## config.mk

```make
export PLATFORM = asap7
export DESIGN_NAME = pwm_period_counter
export DESIGN_NICKNAME = d
export VERILOG_FILES = /design/src/rtl/pwm_pkg.sv /design/src/rtl/pwm_channel.sv /design/src/rtl/pwm_period_counter.sv
export SDC_FILE = /design/constraint.sdc
export NUM_CORES = 1
export LEC_CHECK = 0
export BUFFER_PORTS_ARGS = -buffer_cell BUFx2_ASAP7_75t_R
export CORE_MARGIN = 1
export CORE_UTILIZATION = 55
export CORNER = BC
export CTS_CLUSTER_DIAMETER = 5
export DETAILED_ROUTE_END_ITERATION = 10
export GPL_TIMING_DRIVEN = 0
export HOLD_SLACK_MARGIN = 2.0
export MAX_ROUTING_LAYER = M5
export PLACE_DENSITY = 0.83
export SLEW_MARGIN = 20
export SYNTH_ARGS = -nofsm -noshare
export SYNTH_HDL_FRONTEND = slang
export SYNTH_SLANG_ARGS = --single-unit
```

## constraint.sdc

```tcl
# times in ps, capacitances in fF
create_clock -name MClk -period 670 [get_ports MClk]
set_input_delay 134 -clock MClk [delete_from_list [all_inputs] [get_ports MClk]]
set_output_delay 134 -clock MClk [all_outputs]
set_load 2 [all_outputs]
```

## src/rtl/pwm_pkg.sv

```systemverilog
// Shared types and default sizing for the PWM period counter.
package pwm_pkg;

  localparam int PWM_WIDTH    = 16;
  localparam int PWM_CHANNELS = 4;

  typedef enum logic {
    MODE_ONESHOT  = 1'b0,
    MODE_PERIODIC = 1'b1
  } mode_t;

  typedef enum logic [1:0] {
    ST_IDLE = 2'd0,
    ST_RUN  = 2'd1,
    ST_HOLD = 2'd2
  } state_t;

endpackage

```

## src/rtl/pwm_channel.sv

```systemverilog
// One PWM compare channel: double-buffered duty (shadow/active) and a
// registered compare output. The compare uses next-cycle count and duty so
// the output flop lines up with the Count register of the top.
module pwm_channel import pwm_pkg::*; #(
  parameter int WIDTH = PWM_WIDTH
) (
  input  logic             i_clk,
  input  logic             i_rst,
  input  logic             i_load,
  input  logic             i_copy,
  input  logic [WIDTH-1:0] i_duty,
  input  logic             i_run_nxt,
  input  logic [WIDTH-1:0] i_count_nxt,
  output logic             o_pwm
);

  logic [WIDTH-1:0] r_duty_shd;
  logic [WIDTH-1:0] r_duty_act;
  logic [WIDTH-1:0] w_duty_nxt;
  logic             r_pwm;

  // Active duty follows the shadow while idle or at a periodic reload.
  always_comb w_duty_nxt = i_copy ? r_duty_shd : r_duty_act;

  // Shadow capture, active update and output compare.
  always_ff @(posedge i_clk) begin
    if (i_rst) begin
      r_duty_shd <= '0;
      r_duty_act <= '0;
      r_pwm      <= 1'b0;
    end else begin
      if (i_load) r_duty_shd <= i_duty;
      r_duty_act <= w_duty_nxt;
      r_pwm      <= i_run_nxt && (i_count_nxt < w_duty_nxt);
    end
  end

  assign o_pwm = r_pwm;

endmodule

```

## src/rtl/pwm_period_counter.sv

```systemverilog
// Shared period counter with CHANNELS PWM compare outputs, one-shot (sticky
// Done) and periodic (Wrap pulse) modes, double-buffered MaxCount/Duty.
// Optional feature macro: PWM_IRQ_EN adds IrqClr/Irq interrupt ports.
module pwm_period_counter import pwm_pkg::*; #(
  parameter int WIDTH    = PWM_WIDTH,
  parameter int CHANNELS = PWM_CHANNELS
) (
  input  logic                      MClk,
  input  logic                      Reset,
`ifdef PWM_IRQ_EN
  input  logic                      IrqClr,
  output logic                      Irq,
`endif
  input  logic                      Enable,
  input  logic                      Mode,
  input  logic                      Load,
  input  logic [WIDTH-1:0]          MaxCount,
  input  logic [CHANNELS*WIDTH-1:0] Duty,
  output logic [WIDTH-1:0]          Count,
  output logic                      Done,
  output logic                      Wrap,
  output logic [CHANNELS-1:0]       PwmOut
);

  state_t           r_state;
  mode_t            r_mode_act;
  logic [WIDTH-1:0] r_max_shd;
  logic [WIDTH-1:0] r_max_act;
  logic [WIDTH-1:0] r_count;
  logic             r_done;
  logic             r_wrap;

  logic             w_idle;
  logic             w_at_max;
  logic             w_periodic;
  logic             w_reload;
  logic             w_to_hold;
  logic             w_run_nxt;
  logic [WIDTH-1:0] w_count_nxt;

  // Next-cycle events; shared by the FSM and the channel compares.
  always_comb begin
    w_idle      = (r_state == ST_IDLE);
    w_at_max    = (r_count == r_max_act);
    w_periodic  = (r_mode_act == MODE_PERIODIC);
    w_reload    = Enable && (r_state == ST_RUN) && w_at_max && w_periodic;
    w_to_hold   = Enable && (r_state == ST_RUN) && w_at_max && !w_periodic;
    w_run_nxt   = Enable && (w_idle || ((r_state == ST_RUN) && !w_to_hold));
    w_count_nxt = '0;
    if (Enable) begin
      case (r_state)
        ST_RUN:  w_count_nxt = w_at_max ? (w_periodic ? '0 : r_count)
                                        : r_count + WIDTH'(1);
        ST_HOLD: w_count_nxt = r_count;
        default: w_count_nxt = '0;
      endcase
    end
  end

  // Control FSM with counter, status flags and MaxCount double buffer.
  always_ff @(posedge MClk) begin
    if (Reset) begin
      r_state    <= ST_IDLE;
      r_mode_act <= MODE_ONESHOT;
      r_max_shd  <= '0;
      r_max_act  <= '0;
      r_count    <= '0;
      r_done     <= 1'b0;
      r_wrap     <= 1'b0;
    end else begin
      if (Load) r_max_shd <= MaxCount;
      if (w_idle) begin
        r_max_act  <= r_max_shd;
        r_mode_act <= mode_t'(Mode);
      end else if (w_reload) begin
        r_max_act  <= r_max_shd;
      end
      r_count <= w_count_nxt;
      r_wrap  <= w_reload;
      if (!Enable) begin
        r_state <= ST_IDLE;
        r_done  <= 1'b0;
      end else begin
        case (r_state)
          ST_IDLE: r_state <= ST_RUN;
          ST_RUN: if (w_to_hold) begin
            r_state <= ST_HOLD;
            r_done  <= 1'b1;
          end
          ST_HOLD: r_done <= 1'b1;
          default: r_state <= ST_IDLE;
        endcase
      end
    end
  end

  // Per-channel compare outputs.
  for (genvar g = 0; g < CHANNELS; g++) begin : g_ch
    pwm_channel #(.WIDTH(WIDTH)) u_ch (
      .i_clk       (MClk),
      .i_rst       (Reset),
      .i_load      (Load),
      .i_copy      (w_idle || w_reload),
      .i_duty      (Duty[g*WIDTH +: WIDTH]),
      .i_run_nxt   (w_run_nxt),
      .i_count_nxt (w_count_nxt),
      .o_pwm       (PwmOut[g])
    );
  end

`ifdef PWM_IRQ_EN
  logic r_done_q;
  logic r_irq;

  // Interrupt latch: Wrap or Done rising sets it, set beats clear.
  always_ff @(posedge MClk) begin
    if (Reset) begin
      r_done_q <= 1'b0;
      r_irq    <= 1'b0;
    end else begin
      r_done_q <= r_done;
      if (r_wrap || (r_done && !r_done_q)) r_irq <= 1'b1;
      else if (IrqClr)                     r_irq <= 1'b0;
    end
  end

  assign Irq = r_irq;
`endif

  assign Count = r_count;
  assign Done  = r_done;
  assign Wrap  = r_wrap;

endmodule
```

Word-level counts from Yosys, hierarchy flattened
Index checks and enable logic that the tools add are counted.
- flip-flop bits (word level): 185
- bits in latches: 0
- memory bits (writable): 0
- ROM bits: 0
- input bits: 85
- output and inout port bits: 22
- word-level logic and storage cells: 64
- memories kept: 0
- add/subtract/negate cells: 1
- multiply operators: 0
- div/mod/pow operators: 0
- $lt $le $gt $ge: 4
- eq/ne operators: 4
- shifts and indexed selects: 0
- multiplexer cells: 14
- bitwise operators: 2
- reduce and logical (&&, ||, !) cells: 20
- operators with widths (operator ; number):
    $mux 16 ; 9
    $lt 16x16->1 ; 4
    $pmux 16 s2 ; 1
    $add 16x1->16 const B ; 1
    $eq 16x16->1 ; 1
    $logic_and 1x1->1 ; 10
    $pmux 2 s3 ; 1
    $reduce_and 2->1 ; 2
    $reduce_bool 2->1 ; 2
    $eq 2x1->1 const B ; 1
    $eq 2x2->1 const B ; 1
    $logic_not 1->1 ; 2
    $logic_not 2->1 ; 1
    $logic_or 1x1->1 ; 2
    $mux 2 ; 1
    $ne 2x2->1 const B ; 1
    $not 1->1 ; 2
    $pmux 1 s2 ; 1
    $reduce_or 2->1 ; 1
    $mux 1 ; 1

Depth between registers and ports, before layout
Gate-level depths: netlist of run 1.
- depth after elaboration: 9
- mapped depth: 14
- gate-level depth less buffers: 10

Cells and area by module
From an unflattened synthesis of run 1, not the netlist that was laid out.
- cell total of the unflattened synthesis: 976
- area total of the unflattened synthesis: 137.591 µm²
- by module, submodules not included (module ; instances ; cells an instance ; area each (µm²) ; sequential area each (µm²)):
    pwm_channel ; 4 ; 165 ; 23.415 ; 9.623
    pwm_period_counter ; 1 ; 316 ; 43.930 ; 15.455

Least setup slack after synthesis of run 1
No wires, ideal clock.
- kind: in2reg
- start: input Enable
- end: register g_ch[0].u_ch.r_pwm
- library setup time: 10.1 ps
- arrival: 391.1 ps
- required time: 659.9 ps
- slack: 268.8 ps
- stages: 12
- path buffers: 2
- cells stage by stage: BUFx2 -> INVx1 -> OR3x1 -> OR2x2 -> OA31x2 -> BUFx2 -> AND2x2 -> AO21x1 -> AO22x1 -> OR5x1 -> OA22x2 -> OA211x2
- longest elaborated chain between the ends: 8
- elaborated cells between the ends (all ways): 13
- classes of those cells: order compare (1); mux (2); reduce/logical (10)
- ends and longest elaborated chain (item ; RTL line ; RTL):
    start, declared ; pwm_period_counter.sv:14 ; input logic Enable,
    branches (longest 7 deep; another with $lt 16x16->1) ; -- ;
    $logic_and 1x1->1 * ; pwm_channel.sv:34 ; r_pwm <= i_run_nxt && (i_count_nxt < w_duty_nxt);
    end signal, assigned ; pwm_channel.sv:34 ;
    end, declared ; pwm_channel.sv:20 ; logic r_pwm;
Mark *: on every way between the ends.
A chain may end at the register's enable or synchronous reset.

Worst setup path in the final report of run 1
- start: register r_count[9], in the netlist Count[9]
- end: register g_ch[0].u_ch.r_pwm
- longest elaborated chain between the ends: 8
- elaborated cells between the ends (all ways): 17
- classes of those cells: add/sub (1); order compare (1); eq/ne (1); mux (5); reduce/logical (9)
- ends and longest elaborated chain (item ; RTL line ; RTL):
    start, declared ; pwm_period_counter.sv:29 ; logic [WIDTH-1:0] r_count;
    start signal, assigned ; pwm_period_counter.sv:78 ; r_count <= w_count_nxt;
    branches (longest 7 deep; another with $add 16x1->16) ; -- ;
    $logic_and 1x1->1 * ; pwm_channel.sv:34 ;
Marks and branches as above.

==> flow_summary.ini, run 1 <==
[logic_synthesis]
syn_area_um2 = 141.5
ys_ff_latch = 185
synth_cell_types = 41
synth_area_leaders = DFFHQNx1 38%, OA211x2 9.6%, NAND2x1 9.0%
synthCells = 1056
synth_top_area_cell = DFFHQNx1
ys_seq_area_frac = 0.3812
yosysWarnings = 1
synth_flop_cell = DFFHQNx1
syn-num-nets = 1141
synth.top_cell.area_share = 0.3812
synth.avg_cell_area_um2 = 0.1340
synth-async-reset-ratio = 0

[power]
power_density_mw_per_mm2 = 6657
p_leak_nw = 104.8
vdd_drop_max_mv = 2.681

[setup_path]
cp_data_required_time_ps = 734
crit_path_end_kind = register
crit_type = register to register
path_max_fanout = 10
critPathLaunch = Count[9]
crit_slowest_cell = DFFHQNx1
reg2reg_slack_ps = 298
crit_arrival_ps = 436
r2r-start = Count[9]
r2r_end = g_ch[0].u_ch.o_pwm
start_kind = register
cp_cell_sequence = XOR2x2, OR4x1, NOR2x1, BUFx3, AOI211x1, OR2x2, AOI221x1, BUFx3, NOR2x1, OR5x1, OA22x2, OA211x2
reg2reg_depth = 12
critPathMaxStageDelay_ps = 55

[floorplan]
initial_core_util = 0.5558
die_y_um = 18.04
core_um2 = 254.6
num_rows = 59
io_pins = 107
die_w_um = 18.04
fp.dieArea_um2 = 325.5

[sta]
tns_ps = 0
fin_crit_ps = 372.0
rsz0062_at_grt = false
post-route-period-util = 0.5552
worstMarginPinSlew_ps = 97.65
fmax_mhz = 2688
slew_viol_final = 0
setup_viol = 0
finalHoldViolations = 0
clock_skew_ps = 5.677
timing.hold.ws_ps = 44.33
slew_headroom = 0.6949

[global_routing]
grt_start_max_net_pins = 18
grt_pass1_vias = 9278
grtUsageTotal = 0.1501
grt_overflow_total = 0
grt_pass1_wl_um = 4764

[place]
post-dp-hpwl_um = 2425
gp_congestion = 0.6895
port_buffers = 104
placed_cell_area_um2 = 152.6

[route]
dr_total_vias = 10230
avgViaCountPerCell = 7.805
m4WireLength_um = 318
wl_per_cell_um = 2.384
wl_m3_um = 1494
drc = 0
totalWireLength_um = 3123
postRouteAntennaNets = 0
drt-m2-wl_um = 1226
drtIter0Drc = 246
drt-pass1-iter-count = 4

[clock_tree]
cts_buffer_depth = 2
cts.htree.levels = 4
clk_latency_ps = 66
cts_sinks = 185
cts.clk_slew.worst_paths_ps = 14
root_buffer = BUFx4
cts_resized = 0
post_cts.repair.setup_buffers = 0
cts_hold_buf = 0
numCtsBuffers = 17
cts_tree = built

[layout]
synthToLayoutAreaGrowth_pct = 12.58
layout.nets = 1264
drive_gt1_frac = 0.4488
n_antenna_cell = 0
final_cell_mix = 185 x DFFHQNx1, 171 x BUFx2, 145 x NAND2x1
final_common_cell = DFFHQNx1
fin_area_um2 = 159.3

[worst_hold_path]
min_from = g_ch[0].u_ch.r_duty_act[8]
whs_endpoint = g_ch[0].u_ch.r_duty_act[8]
hp-class = register to register
min_path_cells = 2

[run]
maxCapViolCount = 0

[status]
status = finished clean
sequential cells by signal, summed over array words and instances, names as in the netlist:
name / cells
Wrap: 1
Done: 1
Count: 16
r_max_act: 16
r_mode_act: 1
g_ch.u_ch.o_pwm: 4
g_ch.u_ch.r_duty_shd: 64
g_ch.u_ch.r_duty_act: 64
r_state: 2
r_max_shd: 16
cell families (layout without fill, tap and decap cells):
logic type               Yosys count  count (layout)  share of synthesized area
adder cells (fa/ha/maj)            7               7                   0.006490
XOR/XNOR                          55              55                    0.06243
buffers and inverters            135             271                    0.06202
flip-flops                       185             185                     0.3812
AND/OR/NAND/NOR                  394             394                     0.2511
AO/OA/AOI/OAI                    280             280                     0.2368
routing by layer:
layer / GRT usage / vias to the layer above / share of wire
M2: 0.2810 / 5509 / 0.39
M7: - / - / 0
M3: 0.2307 / 713 / 0.48
M1: - / 3917 / -
M4: 0.02698 / 86 / 0.10
M5: 0.02291 / 0 / 0.027
M6: - / 0 / 0
synthesized netlist by cell type, types with 2 or more instances:
| master | n |
|---|---|
| AND2x2 | 86 |
| AND3x1 | 28 |
| AND4x1 | 6 |
| AND5x1 | 3 |
| AO21x1 | 63 |
| AO221x1 | 10 |
| AO22x1 | 5 |
| AO31x2 | 3 |
| AO32x1 | 9 |
| AOI211x1 | 8 |
| AOI21x1 | 11 |
| AOI221x1 | 6 |
| AOI22x1 | 9 |
| BUFx2 | 66 |
| BUFx3 | 9 |
| BUFx4f | 2 |
| BUFx6f | 4 |
| DFFHQNx1 | 185 |
| INVx1 | 54 |
| MAJx2 | 7 |
| NAND2x1 | 145 |
| NAND3x1 | 6 |
| NOR2x1 | 55 |
| NOR3x1 | 2 |
| OA211x2 | 116 |
| OA21x2 | 19 |
| OA22x2 | 3 |
| OA31x2 | 5 |
| OA33x2 | 3 |
| OAI21x1 | 3 |
| OAI22x1 | 4 |
| OR2x2 | 19 |
| OR3x1 | 26 |
| OR4x1 | 15 |
| OR5x1 | 3 |
| XNOR2x2 | 22 |
| XOR2x2 | 32 |
metrics by stage:
| stage | power (mW) | setup WS (ps) | instances | utilization |
|---|---|---|---|---|
| detailed placement | 0.6659 | 236.8 | 1278 | 0.5991 |
| global route | 1.080 | 292.0 | 1310 | 0.6257 |
| floorplan | 0.6339 | 268.8 | 1056 | - |
| finish | 1.061 | 298.0 | 1310 | 0.6257 |
| CTS | 1.059 | 302.1 | 1310 | 0.6257 |
| global placement | 0.6636 | 238.1 | 1278 | 0.5991 |
worst max-delay path by stage:
stage	end	slack, ps
detailed placement	g_ch[3].u_ch.o_pwm	237
global route	g_ch[0].u_ch.o_pwm	292
global placement	g_ch[3].u_ch.o_pwm	238
floorplan	g_ch[0].u_ch.o_pwm	269
CTS	g_ch[0].u_ch.o_pwm	302
finish	g_ch[0].u_ch.o_pwm	298
cell type report:
type	instances	area, um^2
Clock buffer	23	5.103
Fill cell	1311	95.29
Timing Repair Buffer	104	7.582
Inverter	54	2.362
Buffer	81	6.415
Clock inverter	9	1.677
Sequential cell	185	53.95
Multi-Input combinational cell	736	78.80
Tap cell	118	3.441
worst max-delay path, delay by kind of cell, from the launching register on:
kind / cells / cell delay, ps
AOI/OAI and AO/OA: 4 / 96
and+or+nand+nor: 5 / 123
buffers and inverters: 2 / 60
xor gates and xnor gates: 1 / 29
DFF: 1 / 55
power by group:
part	total (mW)	internal, mW	switching, mW
Combinational	0.192	0.0967	0.0955
Clock	0.405	0.228	0.177
Sequential	0.463	0.446	0.0169
Total	1.06	0.771	0.289
Note: power is estimated with default switching activity, not from simulation.
==> run 2, diff against run 1 <==
==> constraint.sdc (replaced) <==
# times in ps, capacitances in fF
create_clock -name MClk -period 375 [get_ports MClk]
set_input_delay 75 -clock MClk [delete_from_list [all_inputs] [get_ports MClk]]
set_output_delay 75 -clock MClk [all_outputs]
set_load 2 [all_outputs]
==> run 2 against run 1 <==
Sequential cell count stayed put. Wire length hardly changed. Non-clock buffer count up 1. Die area unchanged. Global-route usage did not move. Register-to-register slack got worse by 290 ps. Clock power rose by 79%. Worst hold slack worse by 18 ps. Sequential power grew 79%. Final cell count about the same. Clock-buffer cell count is the same. Utilization grew 0.057 points. Critical path type unchanged.
==> flow_summary.ini, run 2 (same netlist as run 1, synthesis figures left out) <==
[status]
status = finished clean

[layout]
final_cell_mix = 185 x DFFHQNx1, 171 x BUFx2, 145 x NAND2x1
layout.nets = 1265
synthToLayoutAreaGrowth_pct = 12.68
n_antenna_cell = 0
reg_top3 = g_ch.u_ch.r_duty_act: 64 flops, g_ch.u_ch.r_duty_shd: 64 flops
final_common_cell = DFFHQNx1
drive_gt1_frac = 0.4493

[floorplan]
fp.dieArea_um2 = 325.5
initial_core_util = 0.5558
die_w_um = 18.04
core_um2 = 254.6
die_y_um = 18.04
num_rows = 59
io_pins = 107

[setup_path]
crit_arrival_ps = 432
crit_slowest_cell = DFFHQNx1
critPathMaxStageDelay_ps = 55
crit_type = register to register
cp_top_family = simple AND/OR/NAND/NOR gates
path_max_fanout = 10
critical_path_buf_inv_count = 3
crit_path_end_kind = register
cp_cell_sequence = XOR2x2, OR4x1, NOR2x1, AO32x1, BUFx3, BUFx3, BUFx2, AO21x1, XNOR2x2, OR5x1, OA211x2
crit_path_frequent_cell = BUFx3
start_kind = register
cp_data_required_time_ps = 439

[clock_tree]
post_cts.repair.setup_buffers = 0
cts_tree = built
cts_sinks = 185
numCtsBuffers = 17
cts.clk_slew.worst_paths_ps = 15
clk_latency_ps = 66
cts_buffer_depth = 2
cts_resized = 0
cts.htree.levels = 4
root_buffer = BUFx4
cts_hold_buf = 0

[power]
p_leak_nw = 105.0
total_power_mw = 1.895
switching_share = 0.2726
p_sw_mw = 0.5166
seq_power_share = 0.437
power_frac_comb = 0.181
clockPowerShare = 0.382
internal_power_mw = 1.378
power_density_mw_per_mm2 = 11880
vdd_drop_max_mv = 4.783

[global_routing]
grt_pass1_wl_um = 4764
grtUsageTotal = 0.1501
grt_overflow_total = 0
grt_pass1_vias = 9278
grt_start_max_net_pins = 18

[route]
drc = 0
avgViaCountPerCell = 7.805
totalWireLength_um = 3120
drt-pass1-iter-count = 4
drtIter0Drc = 294
dr_total_vias = 10230
postRouteAntennaNets = 0
wl_per_cell_um = 2.380

[sta]
rsz0062_at_grt = false
post-route-period-util = 0.9813
fin_crit_ps = 368.0
tns_ps = 0
slew_headroom = 0.6922
finalHoldViolations = 0
slew_viol_final = 0
fmax_mhz = 2718
worstMarginPinSlew_ps = 98.50
setup_viol = 0
clock_skew_ps = 6.246

[run]
maxCapViolCount = 0

[place]
port_buffers = 104
gp_congestion = 0.6895
post-dp-hpwl_um = 2425

[worst_hold_path]
hp-class = input pin to register
[run 2: cell count changes in the layout (fill, tap and decap cells not counted)]
cell    change
BUFx6f      +1
[run 2: layout make-up]
type / instances / area (um^2)
Fill cell: 1310 / 95.15
Multi-Input combinational cell: 736 / 78.80
Sequential cell: 185 / 53.95
Timing Repair Buffer: 105 / 7.727
Buffer: 81 / 6.415
Clock buffer: 23 / 5.103
Tap cell: 118 / 3.441
Inverter: 54 / 2.362
Clock inverter: 9 / 1.677
[run 2: power by group through the flow]
| stage | clock [mW] | combinational (mW) | sequential [mW] |
|---|---|---|---|
| after floorplan | 0 | 0.287 | 0.845 |
| after global placement | 0 | 0.336 | 0.850 |
| after detailed placement | 0 | 0.339 | 0.851 |
| after CTS | 0.723 | 0.341 | 0.828 |
| after global routing | 0.746 | 0.355 | 0.829 |
| final | 0.724 | 0.343 | 0.827 |
[run 2: final timing paths]
| check | start | to | slack [ps] | depth (start not counted) |
|---|---|---|---|---|
| worst max-delay path | Count[9] | g_ch[3].u_ch.o_pwm | 7 | 11 |
| worst min-delay path | Duty[40] | g_ch[2].u_ch.r_duty_shd[8] | 27 | 2 |
| worst max register to register | Count[9] | g_ch[3].u_ch.o_pwm | 7 | 11 |
| worst min register to register | g_ch[0].u_ch.r_duty_act[8] | g_ch[0].u_ch.r_duty_act[8] | 44 | 2 |
[run 2: metal layers]
layer / global-route usage / vias up / wire (um)
M1: - / 3919 / -
M2: 0.2810 / 5543 / 1209
M3: 0.2307 / 691 / 1499
M4: 0.02698 / 80 / 331
M5: 0.02291 / 0 / 79
M6: - / 0 / 0
M7: - / - / 0
[run 2: through the flow]
stage	utilization	std cells	cell area [um^2]	hold WS [ps]	setup slack [ps]
after detailed placement	0.5991	1278	152.6	43.46	0.8191
after floorplan	-	1056	141.5	42.42	32.82
final	0.6263	1311	159.5	26.75	7.015
after global routing	0.6263	1311	159.5	24.82	1.192
after CTS	0.6257	1310	159.3	27.09	7.139
after global placement	0.5991	1278	152.6	43.46	2.079
==> run 3, diff against run 2 <==
--- a/config.mk
+++ b/config.mk
@@ -7,15 +7,16 @@
 export LEC_CHECK = 0
 export BUFFER_PORTS_ARGS = -buffer_cell BUFx2_ASAP7_75t_R
 export CORE_MARGIN = 1
-export CORE_UTILIZATION = 55
+export CORE_UTILIZATION = 54
 export CORNER = BC
 export CTS_CLUSTER_DIAMETER = 5
 export DETAILED_ROUTE_END_ITERATION = 10
 export GPL_TIMING_DRIVEN = 0
 export HOLD_SLACK_MARGIN = 2.0
 export MAX_ROUTING_LAYER = M5
-export PLACE_DENSITY = 0.83
+export PLACE_DENSITY = 0.84
 export SLEW_MARGIN = 20
 export SYNTH_ARGS = -nofsm -noshare
 export SYNTH_HDL_FRONTEND = slang
 export SYNTH_SLANG_ARGS = --single-unit
+export TNS_END_PERCENT = 5
==> constraint.sdc (replaced) <==
# times in ps, capacitances in fF
create_clock -name MClk -period 330 [get_ports MClk]
set_input_delay 66 -clock MClk [delete_from_list [all_inputs] [get_ports MClk]]
set_output_delay 66 -clock MClk [all_outputs]
set_load 2 [all_outputs]
==> run 3 against run 2 <==
The run now ends with setup timing unresolved. Utilization rose by 1.3 points. Power up 11%. Clock skew up 2.4 ps. Final area rose by 3.1%. Sequential cell count stayed put. Clock power increased by 3.5%. Maximum frequency up 9.6%. Register-to-register slack got worse by 13 ps. Final cell count increased by 3.1%. Worst hold slack worse by 13 ps. Critical path depth grew 1. Critical path type unchanged.
==> flow_summary.ini, run 3 (same netlist as run 1, synthesis figures left out) <==
[route]
dr_total_vias = 10500
top_layer_used = M5
wl_per_cell_um = 2.384
m4WireLength_um = 386
drt-m2-wl_um = 1204
wl_m3_um = 1521
postRouteAntennaNets = 0
drtIter0Drc = 264
drc = 0
totalWireLength_um = 3221
drt-pass1-iter-count = 6
avgViaCountPerCell = 7.770

[setup_path]
critPathLaunch = Count[2]
crit_type = register to register
crit_slowest_cell = DFFHQNx1
crit_path_end_kind = register
start_kind = register
critPathMaxStageDelay_ps = 50
crit_arrival_ps = 395
path_max_fanout = 7
cp_cell_sequence = XOR2x2, OR4x1, NOR2x2, BUFx3, AO31x2, OR2x2, AOI221x1, BUFx6f, AO22x1, OR5x1, OA22x2, OA211x2
critical_path_buf_inv_count = 2
cp_data_required_time_ps = 390
r2r-start = Count[2]
cp_top_family = compound AO/OA/AOI/OAI gates

[floorplan]
core_um2 = 257.2
die_y_um = 18.19
num_rows = 59
io_pins = 107
initial_core_util = 0.5503
die_w_um = 18.19
fp.dieArea_um2 = 330.8

[sta]
setup_viol = 3
rsz0062_at_grt = true
fmax_mhz = 2980
post-route-period-util = 1.017
worst_slack_ps = -5.622
slew_headroom = 0.8205
fin_crit_ps = 335.6
finalHoldViolations = 0
timing.hold.ws_ps = 13.58
slew_viol_final = 0
clock_skew_ps = 8.688
worstMarginPinSlew_ps = 57.46

[place]
gp_congestion = 0.7012
post-dp-hpwl_um = 2434
port_buffers = 104
place_inst = 1278
dp_slack_ps = -40.37

[power]
vdd_drop_max_mv = 6.304
p_leak_nw = 111.4
total_power_mw = 2.094
power_density_mw_per_mm2 = 12740

[layout]
reg_top3 = g_ch.u_ch.r_duty_act: 64 flops, g_ch.u_ch.r_duty_shd: 64 flops
utilization = 0.6393
synthToLayoutAreaGrowth_pct = 16.18
n_antenna_cell = 0
final_common_cell = DFFHQNx1
finalNonFillerCells = 1351
final_cell_mix = 177 x DFFHQNx1, 160 x BUFx2, 144 x NAND2x1
drive_gt1_frac = 0.4874
layout.nets = 1305

[clock_tree]
cts_sinks = 185
cts.clk_slew.worst_paths_ps = 20
cts_tree = built
root_buffer = BUFx4
cts.htree.levels = 4
cts_buffer_depth = 2
clk_latency_ps = 68
numCtsBuffers = 17

[global_routing]
grt_pass1_wl_um = 4894
grtUsageTotal = 0.1535
grt_pass1_vias = 9491
grt_start_max_net_pins = 20
grt_overflow_total = 0

[status]
status = complete, but fails checks
violations = setup timing

[run]
maxCapViolCount = 0

[worst_hold_path]
min_from = Duty[43]
hp-class = input pin to register
-- run 3: cell types whose count changed in the layout (fill, tap and decap cells not counted), moves of 3 or more --
| cell | previous run | this run |
|---|---|---|
| AO21x1 | 63 | 52 |
| AO21x2 | 0 | 11 |
| BUFx2 | 171 | 160 |
| BUFx24 | 3 | 0 |
| BUFx3 | 9 | 45 |
| BUFx4f | 3 | 6 |
| BUFx6f | 5 | 14 |
| CKINVDCx8 | 0 | 3 |
| DFFHQNx1 | 185 | 177 |
| DFFHQNx2 | 0 | 8 |
-- run 3: cell type report --
type | instances | area [um^2]
Buffer | 80 | 6.838
Clock buffer | 19 | 3.718
Tap cell | 118 | 3.441
Inverter | 54 | 2.377
Fill cell | 1213 | 92.77
Sequential cell | 185 | 54.06
Timing Repair Buffer | 145 | 11.50
Clock inverter | 13 | 3.018
Multi-Input combinational cell | 737 | 79.48
-- run 3: report_power, final --
group / switching [mW] / internal [mW] / total (mW)
sequential: 0.0341 / 0.905 / 0.939
combinational: 0.199 / 0.207 / 0.406
clock: 0.391 / 0.357 / 0.749
total: 0.625 / 1.47 / 2.09
-- run 3: timing repair --
item,CTS,global route
gates resized for setup,44,4
pin swaps,16,8
cloned,3,1
setup buffers,24,14
hold buffers,0,0
hold endpoints to repair,0,0
setup endpoints to repair,4,4
-- run 3: final timing paths --
path                                               endpoint  slack [ps]  cells after the start
worst max-delay path                     g_ch[0].u_ch.o_pwm          -6                     12
worst min-delay path            g_ch[2].u_ch.r_duty_shd[11]          14                      2
worst max register to register           g_ch[0].u_ch.o_pwm          -6                     12
worst min register to register   g_ch[0].u_ch.r_duty_act[8]          45                      2
-- run 3: routing by layer --
layer  track usage  vias to the layer above
M1               -                     4002
M2          0.2816                     5566
M3          0.2335                      826
M4         0.03121                      103
M5         0.02905                        0
M6               -                        0
M7               -                        -
-- run 3: through the flow --
| step | TNS [ps] | area, um^2 |
|---|---|---|
| finish | -9.748 | 164.4 |
| global route | -23.17 | 164.4 |
| CTS | -0.5043 | 163.0 |
| detailed placement | -145.1 | 152.7 |
| global placement | -141.8 | 152.7 |
| floorplan | -2.180 | 141.7 |
